## config.mk

```make
export PLATFORM = ihp-sg13g2
export DESIGN_NAME = store_buffer
export DESIGN_NICKNAME = d
export VERILOG_FILES = /design/src/rtl/store_buffer.sv
export SDC_FILE = /design/constraint.sdc
export NUM_CORES = 1
export LEC_CHECK = 0
export BUFFER_PORTS_ARGS = -buffer_cell sg13g2_buf_4
export CORE_MARGIN = 24
export CORE_UTILIZATION = 45
export DETAILED_ROUTE_END_ITERATION = 10
export PLACE_DENSITY = 0.67
export SLEW_MARGIN = 5
export SYNTH_ARGS = -nofsm -noshare
export SYNTH_HDL_FRONTEND = slang
export SYNTH_SLANG_ARGS = --single-unit
```

## constraint.sdc

```tcl
create_clock -name clk -period 1.3 [get_ports clk]
set_input_delay 0.065 -clock clk [delete_from_list [all_inputs] [get_ports clk]]
set_output_delay 0.065 -clock clk [all_outputs]
set_load 0.1 [all_outputs]
```

## src/rtl/store_buffer.sv

```systemverilog
`timescale 1ns/1ps
`default_nettype none
// +----------------------------------------------------------------------------+
// | Module  : store_buffer                                                     |
// | Brief   : Aligns and queues stores, drains them to data memory over a      |
// |           valid/ready port, and flags loads that hit a pending word.       |
// |           Optional tail merging is enabled by STORE_BUFFER_MERGE_EN.       |
// | Revision: 1.0                                                              |
// +----------------------------------------------------------------------------+
module store_buffer #(
  parameter int DEPTH  = 4,
  parameter int ADDR_W = 32
) (
  input  logic                     clk,
  input  logic                     rst_n,
  input  logic                     st_valid,
  output logic                     st_ready,
  input  logic [ADDR_W-1:0]        st_addr,
  input  logic [31:0]              st_data,
  input  logic [3:0]               st_we,
  output logic                     mem_req,
  input  logic                     mem_ready,
  output logic [ADDR_W-3:0]        mem_addr,
  output logic [31:0]              mem_wdata,
  output logic [3:0]               mem_we,
  input  logic [ADDR_W-1:0]        ld_addr,
  output logic                     ld_conflict,
  output logic [$clog2(DEPTH):0]   count
);

  localparam int PTR_W = $clog2(DEPTH);
  localparam int CNT_W = PTR_W + 1;

  logic [ADDR_W-3:0] r_addr [DEPTH];
  logic [31:0]       r_data [DEPTH];
  logic [3:0]        r_we   [DEPTH];
  logic [DEPTH-1:0]  r_valid;
  logic [PTR_W-1:0]  r_head;
  logic [PTR_W-1:0]  r_tail;
  logic [CNT_W-1:0]  r_count;

  logic [31:0]       w_aligned;
  logic              w_full;
  logic              w_store;
  logic              w_alloc;
  logic              w_pop;
  logic              w_merge;

  // Replicate the store value into every lane so the byte mask alone selects it.
  always_comb begin
    w_aligned = st_data;
    case (st_we)
      4'b1100, 4'b0011:                   w_aligned = {2{st_data[15:0]}};
      4'b1000, 4'b0100, 4'b0010, 4'b0001: w_aligned = {4{st_data[7:0]}};
      default:                            w_aligned = st_data;
    endcase
  end

  assign w_full  = (r_count == CNT_W'(DEPTH));
  assign w_store = st_valid && (st_we != 4'b0000);
  assign w_pop   = (r_count != '0) && mem_ready;

`ifdef STORE_BUFFER_MERGE_EN
  logic [PTR_W-1:0] w_tail_last;
  assign w_tail_last = r_tail - PTR_W'(1);
  // Needs two entries so the tail is never the head currently on the memory port.
  assign w_merge = w_store && (r_count >= CNT_W'(2)) &&
                   (r_addr[w_tail_last] == st_addr[ADDR_W-1:2]);
`else
  assign w_merge = 1'b0;
`endif

  assign st_ready = !w_full || w_merge;
  assign w_alloc  = w_store && !w_full && !w_merge;

  always_ff @(posedge clk or negedge rst_n) begin
    if (!rst_n) begin
      r_head  <= '0;
      r_tail  <= '0;
      r_count <= '0;
      r_valid <= '0;
    end else begin
      if (w_pop) begin
        r_head          <= r_head + PTR_W'(1);
        r_valid[r_head] <= 1'b0;
      end
      if (w_alloc) begin
        r_tail          <= r_tail + PTR_W'(1);
        r_valid[r_tail] <= 1'b1;
      end
      case ({w_alloc, w_pop})
        2'b10:   r_count <= r_count + CNT_W'(1);
        2'b01:   r_count <= r_count - CNT_W'(1);
        default: r_count <= r_count;
      endcase
    end
  end

  // Payload storage needs no reset; validity is tracked separately.
  always_ff @(posedge clk) begin
    if (w_alloc) begin
      r_addr[r_tail] <= st_addr[ADDR_W-1:2];
      r_data[r_tail] <= w_aligned;
      r_we[r_tail]   <= st_we;
    end
`ifdef STORE_BUFFER_MERGE_EN
    else if (w_merge) begin
      for (int b = 0; b < 4; b++) begin
        if (st_we[b]) r_data[w_tail_last][8*b +: 8] <= w_aligned[8*b +: 8];
      end
      r_we[w_tail_last] <= r_we[w_tail_last] | st_we;
    end
`endif
  end

  assign mem_req   = (r_count != '0);
  assign mem_addr  = r_addr[r_head];
  assign mem_wdata = r_data[r_head];
  assign mem_we    = r_we[r_head];
  assign count     = r_count;

  always_comb begin
    ld_conflict = 1'b0;
    for (int i = 0; i < DEPTH; i++) begin
      if (r_valid[i] && (r_addr[i] == ld_addr[ADDR_W-1:2])) ld_conflict = 1'b1;
    end
  end

endmodule
`default_nettype wire

```

Word level (Yosys, flattened, before mapping)

Memory sizes are Yosys's and may differ from the RTL's.
Cells that the tools add are included.

Bits in read-only memories: 0
Word-level logic and storage cells: 60
Bits in latches: 0
Output and inout bits: 72
Bits of input ports: 104
Register bits after elaboration: 11
Memories: 3
Bits in writable memories: 264

Reductions and logical operators: 15
Shift operators: 0
Eq/ne operators: 13
Muxes and demuxes: 14
$lt $le $gt $ge: 4
Multiply operators: 0
$add $sub $neg: 4
Div/mod/pow operators: 0
Bitwise gates (word level): 3

Memories:

| name   | words | width | rd ports | clocked after memory_dff | write ports | RTL line | source |
|---|---|---|---|---|---|---|---|
| r_data | 4     | 32    | 1        | 0                        | 1           | 35       | `logic [31:0] r_data [DEPTH];` |
| r_addr | 4     | 30    | 5        | 0                        | 1           | 34       | `logic [ADDR_W-3:0] r_addr [DEPTH];` |
| r_we   | 4     | 4     | 1        | 0                        | 1           | 36       | `logic [3:0] r_we [DEPTH];` |

Operators with widths:

| kind                | count |
|---|---|
| $eq 30x30->1        | 4 |
| $pmux 32 s2         | 1 |
| $logic_and 1x1->1   | 9 |
| $eq 4x2->1 const B  | 2 |
| $eq 4x4->1 const B  | 2 |
| $mux 1              | 8 |
| $mux 4              | 2 |
| $lt 2x3->1 const B  | 2 |
| $pmux 3 s2          | 1 |
| $add 2x1->2 const B | 2 |
| $and 4x4->4         | 1 |
| $demux 1 s2         | 2 |
| $eq 4x1->1 const B  | 1 |
| $eq 4x3->1 const B  | 1 |
| $ge 2x1->1 const B  | 2 |
| $not 4->4           | 1 |
| $or 4x4->4          | 1 |
| $reduce_bool 4->1   | 1 |
| $reduce_or 4->1     | 1 |
| $add 3x1->3 const B | 1 |
| $eq 3x3->1 const B  | 1 |
| $reduce_bool 3->1   | 1 |
| $sub 3x1->3 const B | 1 |
| $eq 2x1->1 const B  | 1 |
| 4 further kinds     | 4 |

Logic depth before layout (Yosys ltp)

Gate-level depths: netlist of run 1.

Depth in word-level cells: 9
Gate-level depth with buffers: 9
Depth with buffers taken out: 5

Worst setup path after synthesis of run 1

No wires, ideal clock.

Kind: register to register
Start: reg r_count[0] (netlist: count[0])
End: mem r_data[2][30]
Data arrival time: 1.492 ns
Library setup time: 0.131 ns
Cell stages (with the launch flop): 10
Required time: 1.169 ns
Slack: -0.323 ns
Clock period less this slack: 1.623 ns
Path buffers: 5
Cell sequence: dfrbpq_1 -> buf_8 -> nor2_1 -> a221oi_1 -> buf_4 -> nand3b_1 -> buf_4 -> buf_16 -> buf_16 -> o21ai_1

Word-level cells in the longest chain between the ends: 5

Ends and longest elaborated chain:

| element                      | RTL line | source |
|---|---|---|
| from (decl)                  | 40       | `logic [CNT_W-1:0] r_count;` |
| from (signal assigned)       | 92       | `2'b10: r_count <= r_count + CNT_W'(1);` |
| from (signal assigned)       | 93       | `2'b01: r_count <= r_count - CNT_W'(1);` |
| from (signal assigned)       | 94       | `default: r_count <= r_count;` |
| $eq 3x3->1                   | 59       | `assign w_full = (r_count == CNT_W'(DEPTH));` |
| $logic_not 1->1              | 74       | `assign w_alloc = w_store && !w_full && !w_merge;` |
| $logic_and 1x1->1            | 74       |  |
| $mux 1                       | 101      | `if (w_alloc) begin` |
| $mux 1 (not written as such) | 103      | `r_data[r_tail] <= w_aligned;` |
| to (decl)                    | 35       |  |

No other way between the ends.

==> results.yml, run 1 <==
floorplanning:
  die-area_mm2: 0.0803
  fp.coreArea_mm2: 0.0542
  ios: 176
  initial_utilization: 0.460
  die-height_um: 283
  num_rows: 61
  taps: 0
  die_x_um: 283
global_routing:
  antenna_found_initial: 0
  grt_use_total: 0.0873
  grt_max_degree: 9
  grt-ovfl-total: 0
  grt_pass1_wl_mm: 80.7
  grt_pass1_vias: 10600
timing:
  hold_viol: 0
  min_period_ns: 1.55
  rsz0062_at_grt: "yes"
  fin_crit_sh: 1.19
  finalSetupViolCount: 1
  fmax_mhz: 646
  drv_slew: 0
  drv_fanout: 0
  worst_pin_slew_ns: 0.321
  final.setup.tns_ns: -0.248
  skew_ns: 0.00963
  slew_headroom: 0.872
  layout_setup_ws_ns: -0.248
hold_path:
  hold_class: "in -> reg"
synth:
  yosys_warnings: 1
  synthDistinctLibCells: 29
  synth_area_mm2: 0.0249
  syn_inst: 1077
  synth_ff_type: "dfrbpq_1"
  avgSynthCellArea_um2: 23.2
  ys_seq_area_frac: 0.540
  ys_ff_latch: 275
setup_path:
  reg2reg_slack_ns: 0.05
  critical_path_class: "reg -> out"
  r2r_cells: 8
  r2r_start: "count[1]"
  worstPathMaxFanout: 3
  cp-start-kind: "register"
  crit_arrival_ns: 1.48
  required_ns: 1.24
  timing.rr.end: "r_data[1][19]"
  endpoint: "ld_conflict"
  worstSetupEndpointType: "output port"
  critPathLaunch: "r_addr[0][2]"
place:
  dp.cells: 1593
  hpwlAfterDp_mm: 43.4
  gp_congestion: 0.541
  place_area_mm2: 0.0298
  io_buffers: 171
layout:
  final_cell_area_mm2: 0.0333
  diodes: 0
  drive_gt1_frac: 0.201
  fillerInstances: 2632
  final_cells: 1686
  fin_nets: 1786
  synthToLayoutAreaGrowth_pct: 33.6
clock_network:
  ctsHtreeMaxLevel: 3
  path_clk_slew_ns: 0.03
  clk_latency_ns: 0.31
  tritoncts: "done"
  clock_path_buffers: 3
  cts-root-buf: "buf_8"
  numCtsBuffers: 44
  cts.sinks: 275
power_and_ir_drop:
  cellPowerDensity_mw_per_mm2: 1430
  pwr-share-seq: 0.397
  internal-power_mw: 31.1
  power_leakage_nw: 1590
  peakVddDrop_v: 0.0160
  p_sw_frac: 0.348
  switching_power_mw: 16.6
  power.share.clock: 0.161
  combPwrFrac: 0.442
routing:
  drtIter0Drc: 482
  wl_mm: 54.6
  drcViolationCount: 0
  routedWlPerCell_um: 32.4
  postRouteAntennaNets: 0
  vias_per_cell: 5.79
  drt_first_pass_iters: 4
  num_vias: 9769
status:
  status: "finished, violations left"
  violations: "negative setup slack"
flow_run:
  maxCapViolCount: 0
-- cell usage in the layout (no fill, tap or decap) --
| cell | Yosys | routed |
|---|---|---|
| nand3_1 | 2 | 2 |
| dfrbpq_1 | 275 | 267 |
| nand3b_1 | 3 | 3 |
| xor2_1 | 46 | 46 |
| o21ai_1 | 135 | 135 |
| buf_2 | 8 | 29 |
| nor4_1 | 16 | 13 |
| buf_4 | 23 | 182 |
| buf_16 | 4 | 47 |
| xnor2_1 | 82 | 82 |
| inv_1 | 22 | 22 |
| nand2_2 | 0 | 3 |
| a221oi_1 | 9 | 9 |
| nor2_1 | 17 | 16 |
| and4_1 | 1 | 1 |
| mux4_1 | 66 | 66 |
| nor2b_1 | 3 | 3 |
| nand2_1 | 133 | 130 |
| nand2b_1 | 2 | 2 |
| nor4_2 | 0 | 3 |
| mux2_1 | 144 | 144 |
| nor2_2 | 2 | 3 |
| a22oi_1 | 1 | 1 |
| dlygate4sd3_1 | 0 | 34 |
| buf_8 | 17 | 64 |
| nand4_1 | 25 | 25 |
| a21o_1 | 1 | 1 |
| dfrbpq_2 | 0 | 8 |
| a21oi_1 | 11 | 11 |
| nor3_1 | 5 | 5 |
| tiehi | 1 | 264 |
| buf_1 | 21 | 63 |
| and2_1 | 2 | 2 |
-- stage by stage --
step	setup slack, ns	utilization	hold slack [ns]	power, mW
global placement	-0.000430	0.550	0.268	38.6
floorplan	-0.113	-	0.162	33.2
detailed placement	-0.0552	0.550	0.266	38.8
global route	-0.364	0.615	0.0125	49.5
CTS	-0.262	0.604	0.00852	47.1
finish	-0.248	0.615	0.0262	47.7
-- area by class of cell --
| cell class | count | area, µm² | area share |
|---|---|---|---|
| tie | 264 | 1920 | 0.0575 |
| clock buffer | 50 | 2070 | 0.0622 |
| sequential | 275 | 13500 | 0.405 |
| timing repair buffer | 369 | 5490 | 0.165 |
| multi-input combinational | 706 | 10200 | 0.307 |
| inverter | 22 | 120 | 0.00359 |
-- critical path, cell delays in order (launching register included) --
cell	delay, ns
dfrbpq_2	0.20
xnor2_1	0.20
nand4_1	0.15
buf_2	0.11
nor4_2	0.13
nand4_1	0.14
nand4_1	0.12
buf_8	0.13
-- what timing repair did --
item	in CTS	in global routing
hold buffers	34	0
pin swaps	9	24
resized for setup	41	61
setup endpoints to repair	59	108
hold endpoints to repair	135	0
setup buffers	2	8
-- routing by layer --
metal,part of all wire,global-route usage,routed length (µm),vias up
Metal5,0,0,0,-
Metal4,0.021,0.000530,1140,0
Metal3,0.43,0.139,23600,167
Metal2,0.55,0.218,29900,4526
Metal1,-,-,-,5076
-- Yosys cell counts (2+ instances only) --
library cell | n | area [µm²]
a21oi_1 | 11 | 99.8
a221oi_1 | 9 | 131
and2_1 | 2 | 18.1
buf_1 | 21 | 152
buf_16 | 4 | 181
buf_2 | 8 | 72.6
buf_4 | 23 | 334
buf_8 | 17 | 401
dfrbpq_1 | 275 | 13500
inv_1 | 22 | 120
mux2_1 | 144 | 2610
mux4_1 | 66 | 2510
nand2_1 | 133 | 965
nand2b_1 | 2 | 18.1
nand3_1 | 2 | 18.1
nand3b_1 | 3 | 38.1
nand4_1 | 25 | 272
nor2_1 | 17 | 123
nor2_2 | 2 | 21.8
nor2b_1 | 3 | 27.2
nor3_1 | 5 | 45.4
nor4_1 | 16 | 174
o21ai_1 | 135 | 1220
xnor2_1 | 82 | 1190
xor2_1 | 46 | 668
-- state kept, by name, summed over array words and instances, names as in the netlist --
name     flops
r_we        16
r_head       2
r_data     128
r_valid      4
r_addr     120
r_tail       2
count        3
-- logic make-up (layout without fill, tap and decap cells) --
logic type	count (synthesis)	after routing	synth area share
xor+xnor	128	128	0.0745
simple gates	211	211	0.0696
mux	210	210	0.206
buf+inv	95	441	0.0506
other cells	1	264	0.000291
flops	275	275	0.540
compound gates	157	157	0.0593
-- power groups by stage --
stage               sequential, mW  combinational, mW  clock, mW
floorplan                     18.5               14.7          0
global placement              18.9               19.7          0
detailed placement            19.0               19.8          0
CTS                           18.9               20.5       7.71
global route                  19.3               22.2       8.02
finish                        18.9               21.1       7.65
-- worst min path at each step --
stage                    from        end  depth (start not counted)
finish              mem_ready  r_head[0]                          3
global route        mem_ready   count[2]                          4
CTS                 mem_ready  r_head[0]                          3
detailed placement      rst_n   count[1]                          1
global placement        rst_n   count[1]                          1
floorplan               rst_n  r_head[0]                          0
Power figures use the tool's default switching activity.
==> inputs of run 2 (changes only) <==
CTS_CLUSTER_SIZE = 5   (was not set)
GPL_TIMING_DRIVEN = 0   (was not set)
==> run 2 against run 1 <==
Against the previous run: the flow still finishes with violations (negative setup slack); clock power grew 29%; combinational power rose by 35%; clock skew shrank 0.0027 ns; utilization increased by 12 points; global-route usage up 2.0 points; non-clock buffer count up 69.
==> results.yml, run 2 (same netlist as run 1, synthesis figures left out) <==
layout:
  layout_common_cells: "dfrbpq_1, tiehi, buf_16"
  largest_register_ffs: 128
  finish.utilization: 0.739
  diodes: 0
  final_cell_area_mm2: 0.0401
  fin_nets: 1875
  synthToLayoutAreaGrowth_pct: 60.6
  final_common_cell: "dfrbpq_1"
  drive_gt1_frac: 0.278
  fillerInstances: 1972
  final_cells: 1782
  regMostFlops: "r_data"
  reg_top3: "r_data (128), r_addr (120), r_we (16)"
power_and_ir_drop:
  power.total_mw: 57.5
  p_sw_frac: 0.335
  switching_power_mw: 19.3
  combPwrFrac: 0.494
  cellPowerDensity_mw_per_mm2: 1440
  internal-power_mw: 38.2
  power_leakage_nw: 1400
  pwr-share-seq: 0.334
  peakVddDrop_v: 0.0398
  power.share.clock: 0.172
hold_path:
  hold_depth: 3
  hold_class: "in -> reg"
  min_to: "r_data[3][5]"
  min-delay-start: "st_data[5]"
timing:
  rsz0062_at_grt: "yes"
  min_period_ns: 1.78
  layout_setup_ws_ns: -0.480
  finalSetupViolCount: 281
  skew_ns: 0.00696
  slew_headroom: 0.707
  fin_crit_sh: 1.37
  final.setup.tns_ns: -29.86
  worst_pin_slew_ns: 0.735
  hold_ws_ns: 0.0391
  fmax_mhz: 562
  drv_slew: 0
  hold_viol: 0
  drv_fanout: 0
global_routing:
  grt_max_degree: 9
  grt-ovfl-total: 0
  antenna_found_initial: 0
  grt_pass1_wl_mm: 95.0
  grt_pass1_vias: 11200
  grt_use_total: 0.107
routing:
  route.metal4.wl_mm: 3.78
  wl_mm: 72.4
  num_vias: 11200
  drcViolationCount: 0
  routedWlPerCell_um: 40.6
  drtIter0Drc: 844
  drt_first_pass_iters: 5
  postRouteAntennaNets: 0
  metal2_length_mm: 39.6
  wl_metal3_mm: 29.0
  vias_per_cell: 6.29
place:
  place_ws_ns: -1.21
  dp.cells: 1571
  hpwlAfterDp_mm: 49.0
  gp_congestion: 0.541
  place_area_mm2: 0.0300
  io_buffers: 167
floorplanning:
  die-area_mm2: 0.0803
  num_rows: 61
  die_x_um: 283
  fp.coreArea_mm2: 0.0542
  initial_utilization: 0.460
  die-height_um: 283
  ios: 176
  taps: 0
clock_network:
  path_clk_slew_ns: 0.02
  clock_path_buffers: 3
  clk_latency_ns: 0.33
  cts.sinks: 275
  numCtsBuffers: 64
  tritoncts: "done"
  cts-root-buf: "buf_8"
  ctsHtreeMaxLevel: 3
setup_path:
  critPathLaunch: "r_addr[3][24]"
  crit_arrival_ns: 1.72
  r2r_cells: 12
  worstSetupEndpointType: "output port"
  worst_path_most_repeated_cell: "nand4_1"
  cp_slowest_cell: "nor4_1"
  critical_path_class: "reg -> out"
  cp-start-kind: "register"
  worstPathCellList: "xnor2_1 -> nand4_1 -> nor4_1 -> nand4_1 -> nand4_1 -> buf_8"
  worstPathMaxFanout: 3
  reg2reg_slack_ns: -0.21
  required_ns: 1.24
  critPathMaxStageDelay_ns: 0.26
  r2r_start: "count[0]"
  timing.rr.end: "r_data[2][28]"
flow_run:
  maxCapViolCount: 0
status:
  status: "finished, violations left"
  violations: "negative setup slack"
run 2: worst max-delay path by stage:
stage,to,slack (ns)
detailed placement,r_data[2][6],-1.21
global placement,mem_addr[28],-0.29
finish,ld_conflict,-0.48
floorplan,r_data[3][30],-0.11
CTS,ld_conflict,-0.39
global route,ld_conflict,-0.57
run 2: area by class of cell:
class	count	area [µm²]	area share
plain buffers	49	1660	0.0414
clock buffers	77	2840	0.0709
inverters	22	120	0.00299
multi-input cells	706	10400	0.260
flip-flops and latches	275	13500	0.337
tie cells	264	1920	0.0478
repair buffers	389	9640	0.241
run 2: routing by layer:
layer / track usage / share of wire / vias up
Metal3: 0.161 / 0.40 / 424
Metal5: 0 / 0.00092 / -
Metal2: 0.273 / 0.55 / 5475
Metal1: - / - / 5303
Metal4: 0.00557 / 0.052 / 4
run 2: power groups by stage:
stage | Sequential [mW] | Clock (mW) | Combinational, mW
2_1_floorplan | 18.5 | 0 | 14.7
4_1_cts | 18.9 | 9.80 | 26.4
5_1_grt | 19.5 | 10.2 | 29.4
3_5_place_dp | 19.0 | 0 | 20.4
6_report | 19.2 | 9.89 | 28.4
3_3_place_gp | 18.9 | 0 | 19.9
run 2: timing repair:
action / 4_1_cts / 5_1_grt
setup endpoints to repair: 337 / 315
pin swaps: 24 / 40
endpoints found under the hold margin: 137 / 0
resized for setup: 437 / 183
setup buffers: 66 / 61
gates cloned: 0 / 0
hold buffers: 36 / 0
run 2: worst max-delay path: cells and delay by family (launching register included):
kind                   cells  cell delay [ns]
flip-flops                 1             0.21
buffers and inverters      1             0.14
AND/OR/NAND/NOR            4             0.86
XOR/XNOR                   1             0.18
==> inputs of run 3 (changes only) <==
CORE_UTILIZATION = 40   (was 45)
PLACE_DENSITY = 0.61   (was 0.67)
SKIP_LAST_GASP = 1   (was not set)
==> run 3 against run 2 <==
Against the previous run: the run still ends with negative setup slack unresolved; largest power group unchanged; global-route usage is 0.59 points lower; register-to-register slack got worse by 0.05 ns; sequential power is essentially flat.
==> results.yml, run 3 (same netlist as run 1, synthesis figures left out) <==
setup_path:
  critical_path_class: "reg -> out"
  worstPathMaxFanout: 3
  worst_path_most_repeated_cell: "nand4_1"
  required_ns: 1.24
  cp_slowest_cell: "nand4_1"
  crit_arrival_ns: 1.61
  cp-start-kind: "register"
  r2r_start: "count[0]"
  worstPathCellList: "xnor2_1 -> nand4_1 -> nor4_1 -> nand4_1 -> nand4_1 -> buf_8"
  worstSetupEndpointType: "output port"
  critPathLaunch: "r_addr[1][7]"
  critPathMaxStageDelay_ns: 0.26
place:
  place_ws_ns: -1.18
  hpwlAfterDp_mm: 50.5
  io_buffers: 167
  gp_congestion: 0.530
routing:
  postRouteAntennaNets: 0
  drtIter0Drc: 781
  drt_first_pass_iters: 5
  routedWlPerCell_um: 41.3
  vias_per_cell: 6.19
  num_vias: 11100
  wl_mm: 73.8
  drcViolationCount: 0
global_routing:
  metal4_usage: 0.00442
  grt_max_degree: 9
  antenna_found_initial: 0
  grt_pass1_vias: 11100
  grt_use_total: 0.101
  gr-usage-metal3: 0.156
  gr-max-usage-layer: "Metal2"
  metal2_usage: 0.254
  grt_pass1_wl_mm: 97.8
  grt-ovfl-total: 0
layout:
  final_common_cell: "dfrbpq_1"
  diodes: 0
  fillerInstances: 2511
  fin_nets: 1881
  reg_top3: "r_data (128), r_addr (120), r_we (16)"
  regMostFlops: "r_data"
  layout_common_cells: "dfrbpq_1, tiehi, buf_16"
  drive_gt1_frac: 0.285
  synthToLayoutAreaGrowth_pct: 63.0
  largest_register_ffs: 128
  finish.utilization: 0.663
timing:
  final.setup.tns_ns: -46.90
  rsz0062_at_grt: "yes"
  hold_ws_ns: 0.0592
  hold_viol: 0
  finalSetupViolCount: 310
  drv_fanout: 0
  layout_setup_ws_ns: -0.376
  fmax_mhz: 597
  slew_headroom: 0.750
  worst_pin_slew_ns: 0.627
  skew_ns: 0.00848
  fin_crit_sh: 1.29
  min_period_ns: 1.68
  drv_slew: 0
floorplanning:
  die_x_um: 298
  die-height_um: 298
  fp.coreArea_mm2: 0.0613
  taps: 0
  ios: 176
  num_rows: 65
  die-area_mm2: 0.0886
  initial_utilization: 0.407
clock_network:
  clock_path_buffers: 3
  cts-root-buf: "buf_8"
  cts.sinks: 275
  numCtsBuffers: 64
  clk_latency_ns: 0.34
  ctsHtreeMaxLevel: 3
  tritoncts: "done"
  path_clk_slew_ns: 0.02
power_and_ir_drop:
  peakVddDrop_v: 0.0298
  power_leakage_nw: 1810
  cellPowerDensity_mw_per_mm2: 1430
flow_run:
  maxCapViolCount: 0
hold_path:
  hold_class: "in -> reg"
  min-delay-start: "st_data[5]"
status:
  status: "finished, violations left"
  violations: "negative setup slack"
-- run 3: changes by cell type in the layout (fill, tap and decap cells not counted) --
cell and change:
buf_1 -6, buf_16 +14, buf_2 -3, buf_8 +1, dfrbpq_1 -1, dfrbpq_2 +1
nand2_1 -1, nand2_2 +1
-- run 3: cell type report --
class | count | area (µm²) | area share
plain buffers | 54 | 1950 | 0.0478
clock buffers | 77 | 2840 | 0.0699
inverters | 22 | 120 | 0.00295
multi-input cells | 706 | 10400 | 0.256
flip-flops and latches | 275 | 13500 | 0.332
tie cells | 264 | 1920 | 0.0471
repair buffers | 390 | 9940 | 0.245
-- run 3: stage by stage --
step | cell area [µm²] | std cells | total power, mW
floorplan | 27100 | 1340 | 33.2
global placement | 29500 | 1507 | 38.9
detailed placement | 30000 | 1571 | 39.5
CTS | 38200 | 1758 | 54.8
global route | 40700 | 1788 | 59.9
finish | 40700 | 1788 | 58.1
-- run 3: what timing repair did --
action	CTS	global route
cloned	0	0
gates resized for setup	444	238
hold buffers	36	0
endpoints found under the setup margin	335	334
setup buffers	87	58
pin swaps	32	37
hold endpoints to repair	137	0
-- run 3: worst max-delay path, delay by kind of cell, from the launching register on --
kind	cells	cell delay, ns
and+or+nand+nor	4	0.74
DFF	1	0.20
xor gates and xnor gates	1	0.19
buffers and inverters	1	0.14
-- run 3: power by group --
part           switching [mW]  internal, mW
registers                2.09          17.1
clock network            3.12          6.81
logic                    14.2          14.9
-- run 3: routing by layer --
| metal | up-vias | wire length [µm] |
|---|---|---|
| Metal1 | 5305 | - |
| Metal2 | 5369 | 39400 |
| Metal3 | 377 | 30700 |
| Metal4 | 9 | 3550 |
| Metal5 | - | 127 |
-- run 3: final timing paths --
check | end | slack (ns) | cells past startpoint
setup / recovery | ld_conflict | -0.38 | 6
hold / removal | r_data[3][5] | 0.06 | 3
setup reg to reg | r_data[2][2] | -0.26 | 11
hold reg to reg | r_data[1][21] | 0.28 | 2
max in group asynchronous | count[1] | 0.53 | 3
min in group asynchronous | r_valid[1] | 0.35 | 2
